### config.mk
export PLATFORM = ihp-sg13g2
export DESIGN_NAME = channel_to_pixel
export DESIGN_NICKNAME = d
export VERILOG_FILES = /design/src/rtl/channel_to_pixel.sv
export SDC_FILE = /design/constraint.sdc
export NUM_CORES = 1
export LEC_CHECK = 0
export ABC_AREA = 1
export BUFFER_PORTS_ARGS = -buffer_cell sg13g2_buf_2
export CAP_MARGIN = 25
export CORE_MARGIN = 20
export CORE_UTILIZATION = 62
export DETAILED_ROUTE_END_ITERATION = 10
export PLACE_DENSITY = 0.83
export SKIP_LAST_GASP = 1
export SYNTH_ARGS = -nofsm -noshare
export SYNTH_HDL_FRONTEND = slang
export SYNTH_SLANG_ARGS = --single-unit
### constraint.sdc
create_clock -name clk -period 5.8 [get_ports clk]
set_input_delay 0.29 -clock clk [delete_from_list [all_inputs] [get_ports clk]]
set_output_delay 0.29 -clock clk [all_outputs]
set_load 0.01 [all_outputs]
### src/rtl/channel_to_pixel.sv
// Channel -> pixel-row band lookup for the scope display.
// The band table is rebuilt sequentially (popcount, restoring divide, fill walk) whenever channel_enable changes.
module channel_to_pixel #(
    parameter int MAX_CHAN_COUNT = 10,
    parameter int OFFSET         = 0,
    localparam int VGA_VER_RES   = 480,
    localparam int ROW_W         = $clog2(VGA_VER_RES),
    localparam int CH_W          = $clog2(MAX_CHAN_COUNT)
) (
    input  logic                      clk,
    input  logic                      reset,
    input  logic [MAX_CHAN_COUNT-1:0] channel_enable,
    input  logic                      query_valid,
    input  logic [CH_W-1:0]           query_channel,
    output logic                      layout_valid,
    output logic [ROW_W-1:0]          channel_height,
    output logic                      resp_valid,
    output logic                      resp_enabled,
    output logic [ROW_W-1:0]          resp_top_row,
    output logic [ROW_W-1:0]          resp_bottom_row
);

    localparam int POP_W  = $clog2(MAX_CHAN_COUNT + 1);
    localparam int STEP_W = $clog2(ROW_W + MAX_CHAN_COUNT);
    localparam logic [ROW_W-1:0]  DIVIDEND  = ROW_W'(VGA_VER_RES - OFFSET);
    localparam logic [ROW_W-1:0]  ROW_BASE  = ROW_W'(OFFSET);
    localparam logic [STEP_W-1:0] DIV_LAST  = STEP_W'(ROW_W - 1);
    localparam logic [STEP_W-1:0] FILL_LAST = STEP_W'(MAX_CHAN_COUNT - 1);

    typedef enum logic [2:0] {IDLE, COUNT, DIVIDE, FILL, READY} state_t;

    state_t                    state_q, state_d;
    logic [MAX_CHAN_COUNT-1:0] en_q;
    logic                      first_q;
    logic                      change;
    logic [POP_W-1:0]          pop, count_q;
    logic [STEP_W-1:0]         step_q;
    logic [ROW_W-1:0]          rem_q, quo_q, acc_q, quo_next;
    logic [ROW_W:0]            trial, divisor, rem_full;
    logic                      take;
    logic                      div_start, div_step, div_exit, fill_step, fill_clear;
    logic [CH_W-1:0]           fill_idx, q_idx;
    logic                      q_in_range, q_hit;

    logic                      en_tab  [MAX_CHAN_COUNT];
    logic [ROW_W-1:0]          top_tab [MAX_CHAN_COUNT];
    logic [ROW_W-1:0]          bot_tab [MAX_CHAN_COUNT];

    // A forced change on the first edge after reset makes the layout track the input without waiting for a toggle.
    assign change = first_q || (channel_enable != en_q);

    // NOTE: clocked blocks use '<=' only; '=' in an always_ff makes simulation order-dependent and diverge from synthesis.
    always_ff @(posedge clk or posedge reset) begin
        if (reset) begin
            en_q    <= '0;
            first_q <= 1'b1;
        end else begin
            first_q <= 1'b0;
            if (change) en_q <= channel_enable;
        end
    end

    // NOTE: every always_comb assigns all its outputs a default first, so no path infers a latch.
    always_comb begin
        pop = '0;
        for (int i = 0; i < MAX_CHAN_COUNT; i++) pop = pop + POP_W'(en_q[i]);
    end

    always_ff @(posedge clk or posedge reset) begin
        if (reset) state_q <= IDLE;
        else       state_q <= state_d;
    end

    always_comb begin
        state_d = state_q;
        if (change) begin
            state_d = COUNT;
        end else begin
            unique case (state_q)
                IDLE:    state_d = IDLE;
                COUNT:   state_d = (pop == '0) ? READY : DIVIDE;
                DIVIDE:  if (step_q == DIV_LAST)  state_d = FILL;
                FILL:    if (step_q == FILL_LAST) state_d = READY;
                READY:   state_d = READY;
                default: state_d = IDLE;
            endcase
        end
    end

    always_comb begin
        div_start  = 1'b0;
        div_step   = 1'b0;
        div_exit   = 1'b0;
        fill_step  = 1'b0;
        fill_clear = 1'b0;
        if (!change) begin
            unique case (state_q)
                COUNT:   if (pop == '0) fill_clear = 1'b1; else div_start = 1'b1;
                DIVIDE:  begin div_step = 1'b1; div_exit = (step_q == DIV_LAST); end
                FILL:    fill_step = 1'b1;
                default: ;
            endcase
        end
    end

    // Restoring division: shift the next dividend bit into the remainder, subtract the count when it fits.
    assign divisor  = (ROW_W + 1)'(count_q);
    assign trial    = {rem_q, quo_q[ROW_W-1]};
    assign take     = (trial >= divisor);
    assign rem_full = take ? (trial - divisor) : trial;
    assign quo_next = {quo_q[ROW_W-2:0], take};
    assign fill_idx = step_q[CH_W-1:0];

    always_ff @(posedge clk or posedge reset) begin
        if (reset) begin
            count_q        <= '0;
            step_q         <= '0;
            rem_q          <= '0;
            quo_q          <= '0;
            acc_q          <= '0;
            channel_height <= '0;
        end else begin
            if (div_start) begin
                count_q <= pop;
                step_q  <= '0;
                rem_q   <= '0;
                quo_q   <= DIVIDEND;
            end
            if (div_step) begin
                rem_q  <= rem_full[ROW_W-1:0];
                quo_q  <= quo_next;
                step_q <= step_q + STEP_W'(1);
                if (div_exit) begin
                    channel_height <= quo_next;
                    acc_q          <= ROW_BASE;
                    step_q         <= '0;
                end
            end
            if (fill_clear) channel_height <= '0;
            if (fill_step) begin
                step_q <= step_q + STEP_W'(1);
                if (en_q[fill_idx]) acc_q <= acc_q + channel_height;
            end
        end
    end

    // NOTE: the table is small and must read as "all disabled" right after reset, so it is built from resettable flops rather than RAM.
    always_ff @(posedge clk or posedge reset) begin
        if (reset) begin
            for (int i = 0; i < MAX_CHAN_COUNT; i++) begin
                en_tab[i]  <= 1'b0;
                top_tab[i] <= '0;
                bot_tab[i] <= '0;
            end
        end else if (fill_clear) begin
            for (int i = 0; i < MAX_CHAN_COUNT; i++) begin
                en_tab[i]  <= 1'b0;
                top_tab[i] <= '0;
                bot_tab[i] <= '0;
            end
        end else if (fill_step) begin
            en_tab[fill_idx]  <= en_q[fill_idx];
            top_tab[fill_idx] <= en_q[fill_idx] ? acc_q : '0;
            bot_tab[fill_idx] <= en_q[fill_idx] ? (acc_q + channel_height - ROW_W'(1)) : '0;
        end
    end

    assign q_in_range = ({1'b0, query_channel} < (CH_W + 1)'(MAX_CHAN_COUNT));
    assign q_idx      = q_in_range ? query_channel : '0;
    assign q_hit      = query_valid && layout_valid && !change && q_in_range && en_tab[q_idx];

    always_ff @(posedge clk or posedge reset) begin
        if (reset) begin
            layout_valid    <= 1'b0;
            resp_valid      <= 1'b0;
            resp_enabled    <= 1'b0;
            resp_top_row    <= '0;
            resp_bottom_row <= '0;
        end else begin
            layout_valid    <= !change && (state_q == READY);
            resp_valid      <= query_valid;
            resp_enabled    <= q_hit;
            resp_top_row    <= q_hit ? top_tab[q_idx] : '0;
            resp_bottom_row <= q_hit ? bot_tab[q_idx] : '0;
        end
    end

endmodule

### Word-level counts from Yosys, hierarchy flattened

Cells that the tools add are included.

| word-level totals | value |
|---|---|
| register bits | 270 |
| bits of input ports | 17 |
| logic and storage cells | 152 |
| output and inout port bits | 30 |

| operators by class | value |
|---|---|
| equal/unequal tests | 9 |
| bitwise logic cells | 2 |
| $lt $le $gt $ge | 6 |
| reductions and logical operators | 16 |
| muxes and demuxes | 62 |
| $add $sub $neg | 13 |

Operators by type and width:

| operator | count |
|---|---|
| 2-to-1 mux 90 bit | 4 |
| 2-to-1 mux 9 bit | 21 |
| bitwise mux 90 bit | 2 |
| binary-select mux 9 bit (select 4 bit) | 2 |
| demux 9 bit (select 4 bit) | 1 |
| adder 4 x 1 -> 4 bit | 6 |
| 2-to-1 mux 10 bit | 2 |
| 2-to-1 mux 5 bit | 4 |
| 2-to-1 mux 1 bit | 16 |
| 2-to-1 mux 3 bit | 4 |
| one-hot mux 3 bit (4 select lines) | 1 |
| bitwise mux 10 bit | 1 |
| equality test 5 x 4 -> 1 bit (second input constant) | 2 |
| >= comparator 10 x 4 -> 1 bit | 1 |
| >= comparator 5 bit (second input constant) | 2 |
| inequality test 10 bit | 1 |
| NOT 4 -> 5 bit | 2 |
| adder 9 bit | 1 |
| subtractor 9 x 1 -> 9 bit (second input constant) | 1 |
| subtractor 9 x 4 -> 9 bit | 1 |
| binary-select mux 1 bit (select 4 bit) | 2 |
| nonzero test 2 bit | 4 |
| equality test 3 x 2 -> 1 bit (second input constant) | 2 |
| logical AND 1 bit | 6 |
| other kinds (17) | 19 |

### Longest topological paths before layout

Gate-level depths: netlist (run 1).

| logic depth | value |
|---|---|
| depth in word-level cells | 16 |
| mapped depth | 22 |
| depth with buffers taken out | 20 |

### Least setup slack after synthesis (run 1)

Ideal clock, no wire load.

| timing | value |
|---|---|
| path kind | input-to-reg |
| start point | input port channel_enable[1] |
| end point | register bot_tab[72] (netlist bit) |
| arrival | 1,662 ps |
| cell stages on the path | 16 |
| slack | 4,021 ps |
| cell sequence | inv_1 > nor2_1 > nor2_1 > nand4_1 > nor4_1 > nand4_1 > buf_2 > nor3_2 > nand2_2 > inv_2 > nand2_1 > nand2_1 > buf_2 > buf_4 > nand3_1 > nand2_1 |

| on the way | value |
|---|---|
| cells in the longest elaborated chain, start to end | 4 |

RTL lines:

| element | line | text |
|---|---|---|
| from (decl) | 12 | `input logic [MAX_CHAN_COUNT-1:0] channel_enable,` |
| inequality test 10 bit (*) | 50 | `assign change = first_q \|\| (channel_enable != en_q);` |
| logical OR 1 bit (*) | 50 |  |
| 2-to-1 mux 1 bit | 96 | `if (!change) begin` |
| 2-to-1 mux 90 bit / nonzero test 2 bit (equally long branches) | -- |  |
| to (signal, indexed assignment) | 164 | `bot_tab[fill_idx] <= en_q[fill_idx] ? (acc_q + channel_height - ROW_W'(1)) : '0;` |
| to (decl) | 47 | `logic [ROW_W-1:0] bot_tab [MAX_CHAN_COUNT];` |

Every way passes the cells marked *; elsewhere a longest branch is shown, timed or not.
A chain may end at the register's enable or synchronous reset.

### Final worst setup path (run 1)

| timing | value |
|---|---|
| start point | register en_q[6] |
| end point | register bot_tab[6] (netlist bit) |

| on the way | value |
|---|---|
| cells in the longest elaborated chain, start to end | 9 |

RTL lines:

| element | line | text |
|---|---|---|
| from (decl) | 33 | `logic [MAX_CHAN_COUNT-1:0] en_q;` |
| from (signal assigned) | 59 | `if (change) en_q <= channel_enable;` |
| adder 4 x 1 -> 4 bit (4 in a row) | 66 | `for (int i = 0; i < MAX_CHAN_COUNT; i++) pop = pop + POP_W'(en_q[i]);` |
| zero test 4 bit | 98 | `COUNT: if (pop == '0) fill_clear = 1'b1; else div_start = 1'b1;` |
| 2-to-1 mux 1 bit | 98 |  |
| 2-to-1 mux 1 bit | 97 | `unique case (state_q)` |
| 2-to-1 mux 1 bit | 96 |  |
| 2-to-1 mux 90 bit / nonzero test 2 bit (equally long branches) | -- |  |

Several ways; a longest one is shown, not always the timed one. The select of a mux whose other input is x is not followed.

==> out/results.txt, run 1 <==
Detailed Route WL -> 52,600 um
Max-fanout violation count -> 0
Post-Syn Nets -> 1,830
Critical path class -> reg2reg
Placer Congestion -> 0.506
Post-synthesis instance area -> 26,000 um^2
FF+latch area -> 13,200 um^2
Core box area -> 41,000 um^2
Post-route ant nets -> 0
Via density -> 6.49
Clock Tree Buf Depth -> 3
Arr. time, crit path -> 3.22 ns
Drt drc -> 0
Avg Inst Size Synth -> 14.3 um^2
Pins over their slew limit -> 0
Postcts setup bufs -> 0
Mux contribution to synthesized area -> 0%
Total CTS buffers -> 43
# resized after CTS -> 0
Peak fanout along the critical path -> 8
# diodes -> 0
Die W -> 245 um
Netlist cell types -> 33
Die height -> 245 um
Seq cells post-synth -> 270
FMAX -> 329 MHz
RSZ-0062 raised after global routing -> false
Static Leak -> 949 nW
Period utilisation layout -> 52.3%
Status -> complete, no violations
Clk pin slew, worst setup/hold paths -> 0.02 ns
Clk root buf -> buf_8
N_taps -> 0
Multi-input gate area -> 10,800 um^2
Data required, critical path -> 5.98 ns
HPWL after DPL -> 39,500 um
Fill count -> 1,905
Synth warn -> 1
Share of layout cells above drive strength 1 -> 6.43%
Ports -> 47
Initial DRT Pass Iterations -> 5
Largest net degree at the start of global routing -> 9
Crit path time final -> 3.04 ns
Initial DRC count -> 870
Max-cap violations -> 0
Top_reg_cell synth -> dfrbpq_1
PwrDens -> 153 nW/um^2
Initial core utilization -> 63.5%
Seq/Total Area, Yosys -> 50.9%
IO buf count -> 46
Clock Latency Late Sink -> 0.31 ns
# setup viols final -> 0
Critical path capture point type -> flop
Most common cell after layout, fill and taps aside -> nand2_1
Simple-Gate Fraction of Synth Area -> 30.7%
Net count, final -> 1,973
Most frequent cells in the layout -> 597 x nand2_1, 270 x dfrbpq_1, 178 x nand3_1, 174 x buf_1, 142 x o21ai_1
XOR/XNOR Fraction of Synth Area -> 1.90%
Initial antenna violation count -> 0
Clock Skew -> 0.00940 ns
Cts-stage hold buffer count -> 0
Vias -> 12,728
CTS tree -> done
H-Tree Depth -> 3
Vias in the first global route -> 12,099
Compound-Gate Fraction of Synth Area -> 8.95%
P&R area growth vs syn -> 9.72%
Core Rows -> 53
Final Util -> 69.6%
Peak supply drop -> 5.12 mV
CP Launch Type -> flop
DIE AREA -> 59,900 um^2
First-pass GRT wire length -> 81,800 um
Combinational family with the most area after synthesis -> simple AND/OR/NAND/NOR gates
CTS sink cnt -> 270
Final setup TNS -> 0 ns
WL/cell -> 26.8 um
Mapped Cells -> 1,813
Least-Margin Pin Slew -> 0.620 ns
Fin. Hold Viols -> 0
Flop2flop setup slack -> 2.76 ns
Congestion Overflow GR -> 0
Max-slew headroom -> 75.3%
Hold Crit Class -> in2reg
GRT Total Usage -> 11.5%
## layout make-up
class,instances,area share [%]
inverters,138,2.72
multi-input cells,1282,37.9
tie cells,1,0.0254
repair buffers,220,5.89
flip-flops and latches,270,46.4
clock inverters,1,0.0254
clock buffers,49,7.10
## path summary, 6_finish.rpt
path                                         start                      end  depth (start not counted)
min reg2reg                bot_tab[75]$_DFFE_PP0P_  bot_tab[75]$_DFFE_PP0P_                          2
min in group asynchronous                    reset     quo_q[3]$_DFFE_PP0P_                          3
min                              channel_enable[2]      en_q[2]$_DFFE_PP0P_                          1
max                            en_q[6]$_DFFE_PP0P_   bot_tab[6]$_DFFE_PP0P_                         15
max reg2reg                    en_q[6]$_DFFE_PP0P_   bot_tab[6]$_DFFE_PP0P_                         15
max in group asynchronous                    reset  bot_tab[48]$_DFFE_PP0P_                          8
## routing by layer
metal	part of all wire [%]	up-vias	wire length, um	track usage [%]
Metal3	41	577	21400	16.6
Metal1	-	6284	-	-
Metal2	52	5855	27300	30.1
Metal4	7.3	12	3840	1.01
Metal5	0.17	-	91	0
## state kept, by name, summed over array words and instances (netlist names), 4 cells and up
register / count
channel_height: 9
acc_q: 9
rem_q: 9
resp_top_row: 9
top_tab: 90
count_q: 4
bot_tab: 90
en_tab: 10
resp_bottom_row: 9
step_q: 5
quo_q: 9
en_q: 10
## metrics by stage
step / setup WS, ns / hold slack [ns] / total power, mW / cells / instance area, um^2
final: 2.76 / 0.0773 / 4.36 / 1961 / 28500
after global routing: 2.54 / 0.0433 / 4.43 / 1961 / 28500
after CTS: 2.83 / 0.0556 / 4.35 / 1961 / 28500
after detailed placement: 2.75 / 0.282 / 2.69 / 1911 / 26500
after global placement: 2.83 / 0.273 / 2.69 / 1911 / 26500
after floorplan: 0.743 / 0.268 / 2.68 / 1813 / 26000
## power breakdown
group,switching (mW),internal (mW)
Sequential,0.00746,2.52
Combinational,0.106,0.0427
Clock,0.567,1.11
Total,0.681,3.67
## cell families (layout without fill, tap and decap cells)
family | after synthesis | count (layout)
buf+inv | 260 | 408
other cells | 1 | 1
xor+xnor | 34 | 34
flops | 270 | 270
simple gates | 1000 | 1000
compound gates | 248 | 248
## cell usage after synthesis (all sizes together), types with 14 or more instances
cell type | instances | area share [%]
nand2 | 611 | 17
dfrbpq | 270 | 51
nand3 | 178 | 6.2
o21ai | 142 | 5.0
inv | 138 | 3.0
buf | 122 | 4.6
nor2b | 85 | 3.0
a21oi | 82 | 2.9
nor2 | 50 | 1.4
nand2b | 31 | 1.1
xnor2 | 20 | 1.1
a22oi | 18 | 0.75
nor3 | 17 | 0.65
xor2 | 14 | 0.78
## critical path, cell delays in order (launching register included)
cell	delay, ns
dfrbpq_1	0.22
inv_1	0.06
nor2_1	0.07
a21oi_1	0.09
nand4_1	0.13
nor4_1	0.15
nand4_1	0.54
nor4_1	0.25
nand4_1	0.36
buf_1	0.25
nand2_2	0.12
buf_1	0.17
buf_1	0.15
buf_1	0.19
nand3_1	0.11
nand2_1	0.05
(Power assumes the default switching activity.)
==> run 2: changes to the inputs <==
CORE_UTILIZATION = 56   (was 62)
PLACE_DENSITY = 0.79   (was 0.83)
clock period = 2.74 ns   (was 5.8 ns; I/O delays follow)
==> out/results.txt, run 2 (synthesis results as in run 1) <==
Status -> complete, no violations
Core Rows -> 56
Critical path capture point type -> flop
WL/cell -> 27.2 um
Max-cap violations -> 0
Core box area -> 45,500 um^2
Fill count -> 2,230
H-Tree Depth -> 3
Period utilisation layout -> 90.6%
GRT Total Usage -> 10.9%
Net count, final -> 2,001
Initial DRT Pass Iterations -> 5
Wire length on Metal2 -> 27,900 um
First-pass GRT wire length -> 84,700 um
Worst setup margin -> 0.258 ns
RSZ-0062 raised after global routing -> false
Largest registers -> bot_tab (90), top_tab (90)
Hold WS -> 0.142 ns
Data required, critical path -> 2.93 ns
Final setup TNS -> 0 ns
Least-Margin Pin Slew -> 0.532 ns
Fin cells -> 1,989
Via density -> 6.45
Congestion Overflow GR -> 0
Clk root buf -> buf_8
# setup viols final -> 0
Peak supply drop -> 15.5 mV
CTS sink cnt -> 270
Die W -> 255 um
WL Metal4 -> 3820 um
Crit path time final -> 2.48 ns
Clock Tree Buf Depth -> 3
Place WS -> 0.320 ns
Most frequent cells in the layout -> 597 x nand2_1, 270 x dfrbpq_1, 183 x buf_1, 178 x nand3_1, 142 x o21ai_1
Metal3 wire len -> 22,300 um
HPWL after DPL -> 40,400 um
Vias in the first global route -> 12,391
Cells after DPL -> 1,928
Critical path class -> reg2reg
Max-fanout violation count -> 0
Pins over their slew limit -> 0
Clock Latency Late Sink -> 0.31 ns
Share of layout cells above drive strength 1 -> 6.79%
PwrDens -> 320 nW/um^2
Largest net degree at the start of global routing -> 9
Static Leak -> 1220 nW
Die height -> 255 um
Clock Skew -> 0.0138 ns
Most common cell after layout, fill and taps aside -> nand2_1
Total CTS buffers -> 43
Detailed Route WL -> 54,100 um
Multi-input gate area -> 10,800 um^2
Fin. Hold Viols -> 0
# diodes -> 0
IO buf count -> 46
Initial core utilization -> 57.1%
Drt drc -> 0
FMAX -> 403 MHz
Vias -> 12,831
Peak fanout along the critical path -> 8
Placer Congestion -> 0.515
P&R area growth vs syn -> 11.0%
CP Launch Type -> flop
Postcts setup bufs -> 0
Arr. time, crit path -> 2.67 ns
DIE AREA -> 65,300 um^2
Ports -> 47
Final Util -> 63.4%
Max-slew headroom -> 78.8%
Initial antenna violation count -> 0
N_taps -> 0
Hold Crit Class -> in2async
Initial DRC count -> 803
FF+latch area -> 13,200 um^2
CTS tree -> done
Clk pin slew, worst setup/hold paths -> 0.02 ns
Post-route ant nets -> 0
## run 2: path summary, 6_finish.rpt
check	startpoint	end	slack (ns)	cells after the start
setup / recovery	en_q[1]$_DFFE_PP0P_	bot_tab[14]$_DFFE_PP0P_	0.26	17
hold / removal	reset	rem_q[8]$_DFFE_PP0P_	0.14	2
setup reg to reg	en_q[1]$_DFFE_PP0P_	bot_tab[14]$_DFFE_PP0P_	0.26	17
hold reg to reg	bot_tab[60]$_DFFE_PP0P_	bot_tab[60]$_DFFE_PP0P_	0.29	2
max in group asynchronous	reset	resp_bottom_row[1]$_DFF_PP0_	1.65	6
min in group clk	query_channel[1]	resp_top_row[5]$_DFF_PP0_	0.20	4
## run 2: routing by layer
layer   vias to the layer above  GRT usage, %  part of all wire (%)
Metal5                        -             0                 0.048
Metal2                     5944          28.3                    52
Metal3                      517          15.7                    41
Metal1                     6364             -                     -
Metal4                        6         0.893                   7.1
## run 2: cell type report
| class | count | area share (%) |
|---|---|---|
| Sequential cell | 270 | 45.8 |
| Multi-Input combinational cell | 1282 | 37.4 |
| Clock buffer | 49 | 7.02 |
| Timing Repair Buffer | 248 | 6.97 |
| Inverter | 138 | 2.69 |
| Clock inverter | 1 | 0.0251 |
| Tie cell | 1 | 0.0251 |
## run 2: report_power, final
group | total [mW] | internal, mW | switching [mW]
Combinational | 0.329 | 0.101 | 0.229
Clock | 3.56 | 2.35 | 1.21
Sequential | 5.35 | 5.33 | 0.0162
Total | 9.24 | 7.79 | 1.45
## run 2: critical path, stage by stage (launching register included)
cell	delay, ns
dfrbpq_1	0.24
inv_2	0.06
nand2_2	0.05
nand2_1	0.05
nand2_1	0.06
nand3_1	0.17
nand3_1	0.09
nand3_1	0.17
a21oi_2	0.14
xnor2_1	0.14
nor2_2	0.08
nand3_1	0.13
nand2_2	0.11
nand2_2	0.08
nor2b_1	0.42
buf_2	0.24
nand2_1	0.08
nand2_1	0.06
## run 2: what timing repair did
action / in CTS / in global routing
hold endpoints to repair: 11 / 0
hold buffers: 11 / 0
resized for setup: 0 / 1
endpoints found under the setup margin: 0 / 2
## run 2: stage by stage
stage	instance area (um^2)	total power [mW]
global placement	26600	5.69
floorplan	26000	5.63
CTS	28900	9.23
finish	28900	9.24
detailed placement	26600	5.70
global route	28900	9.41
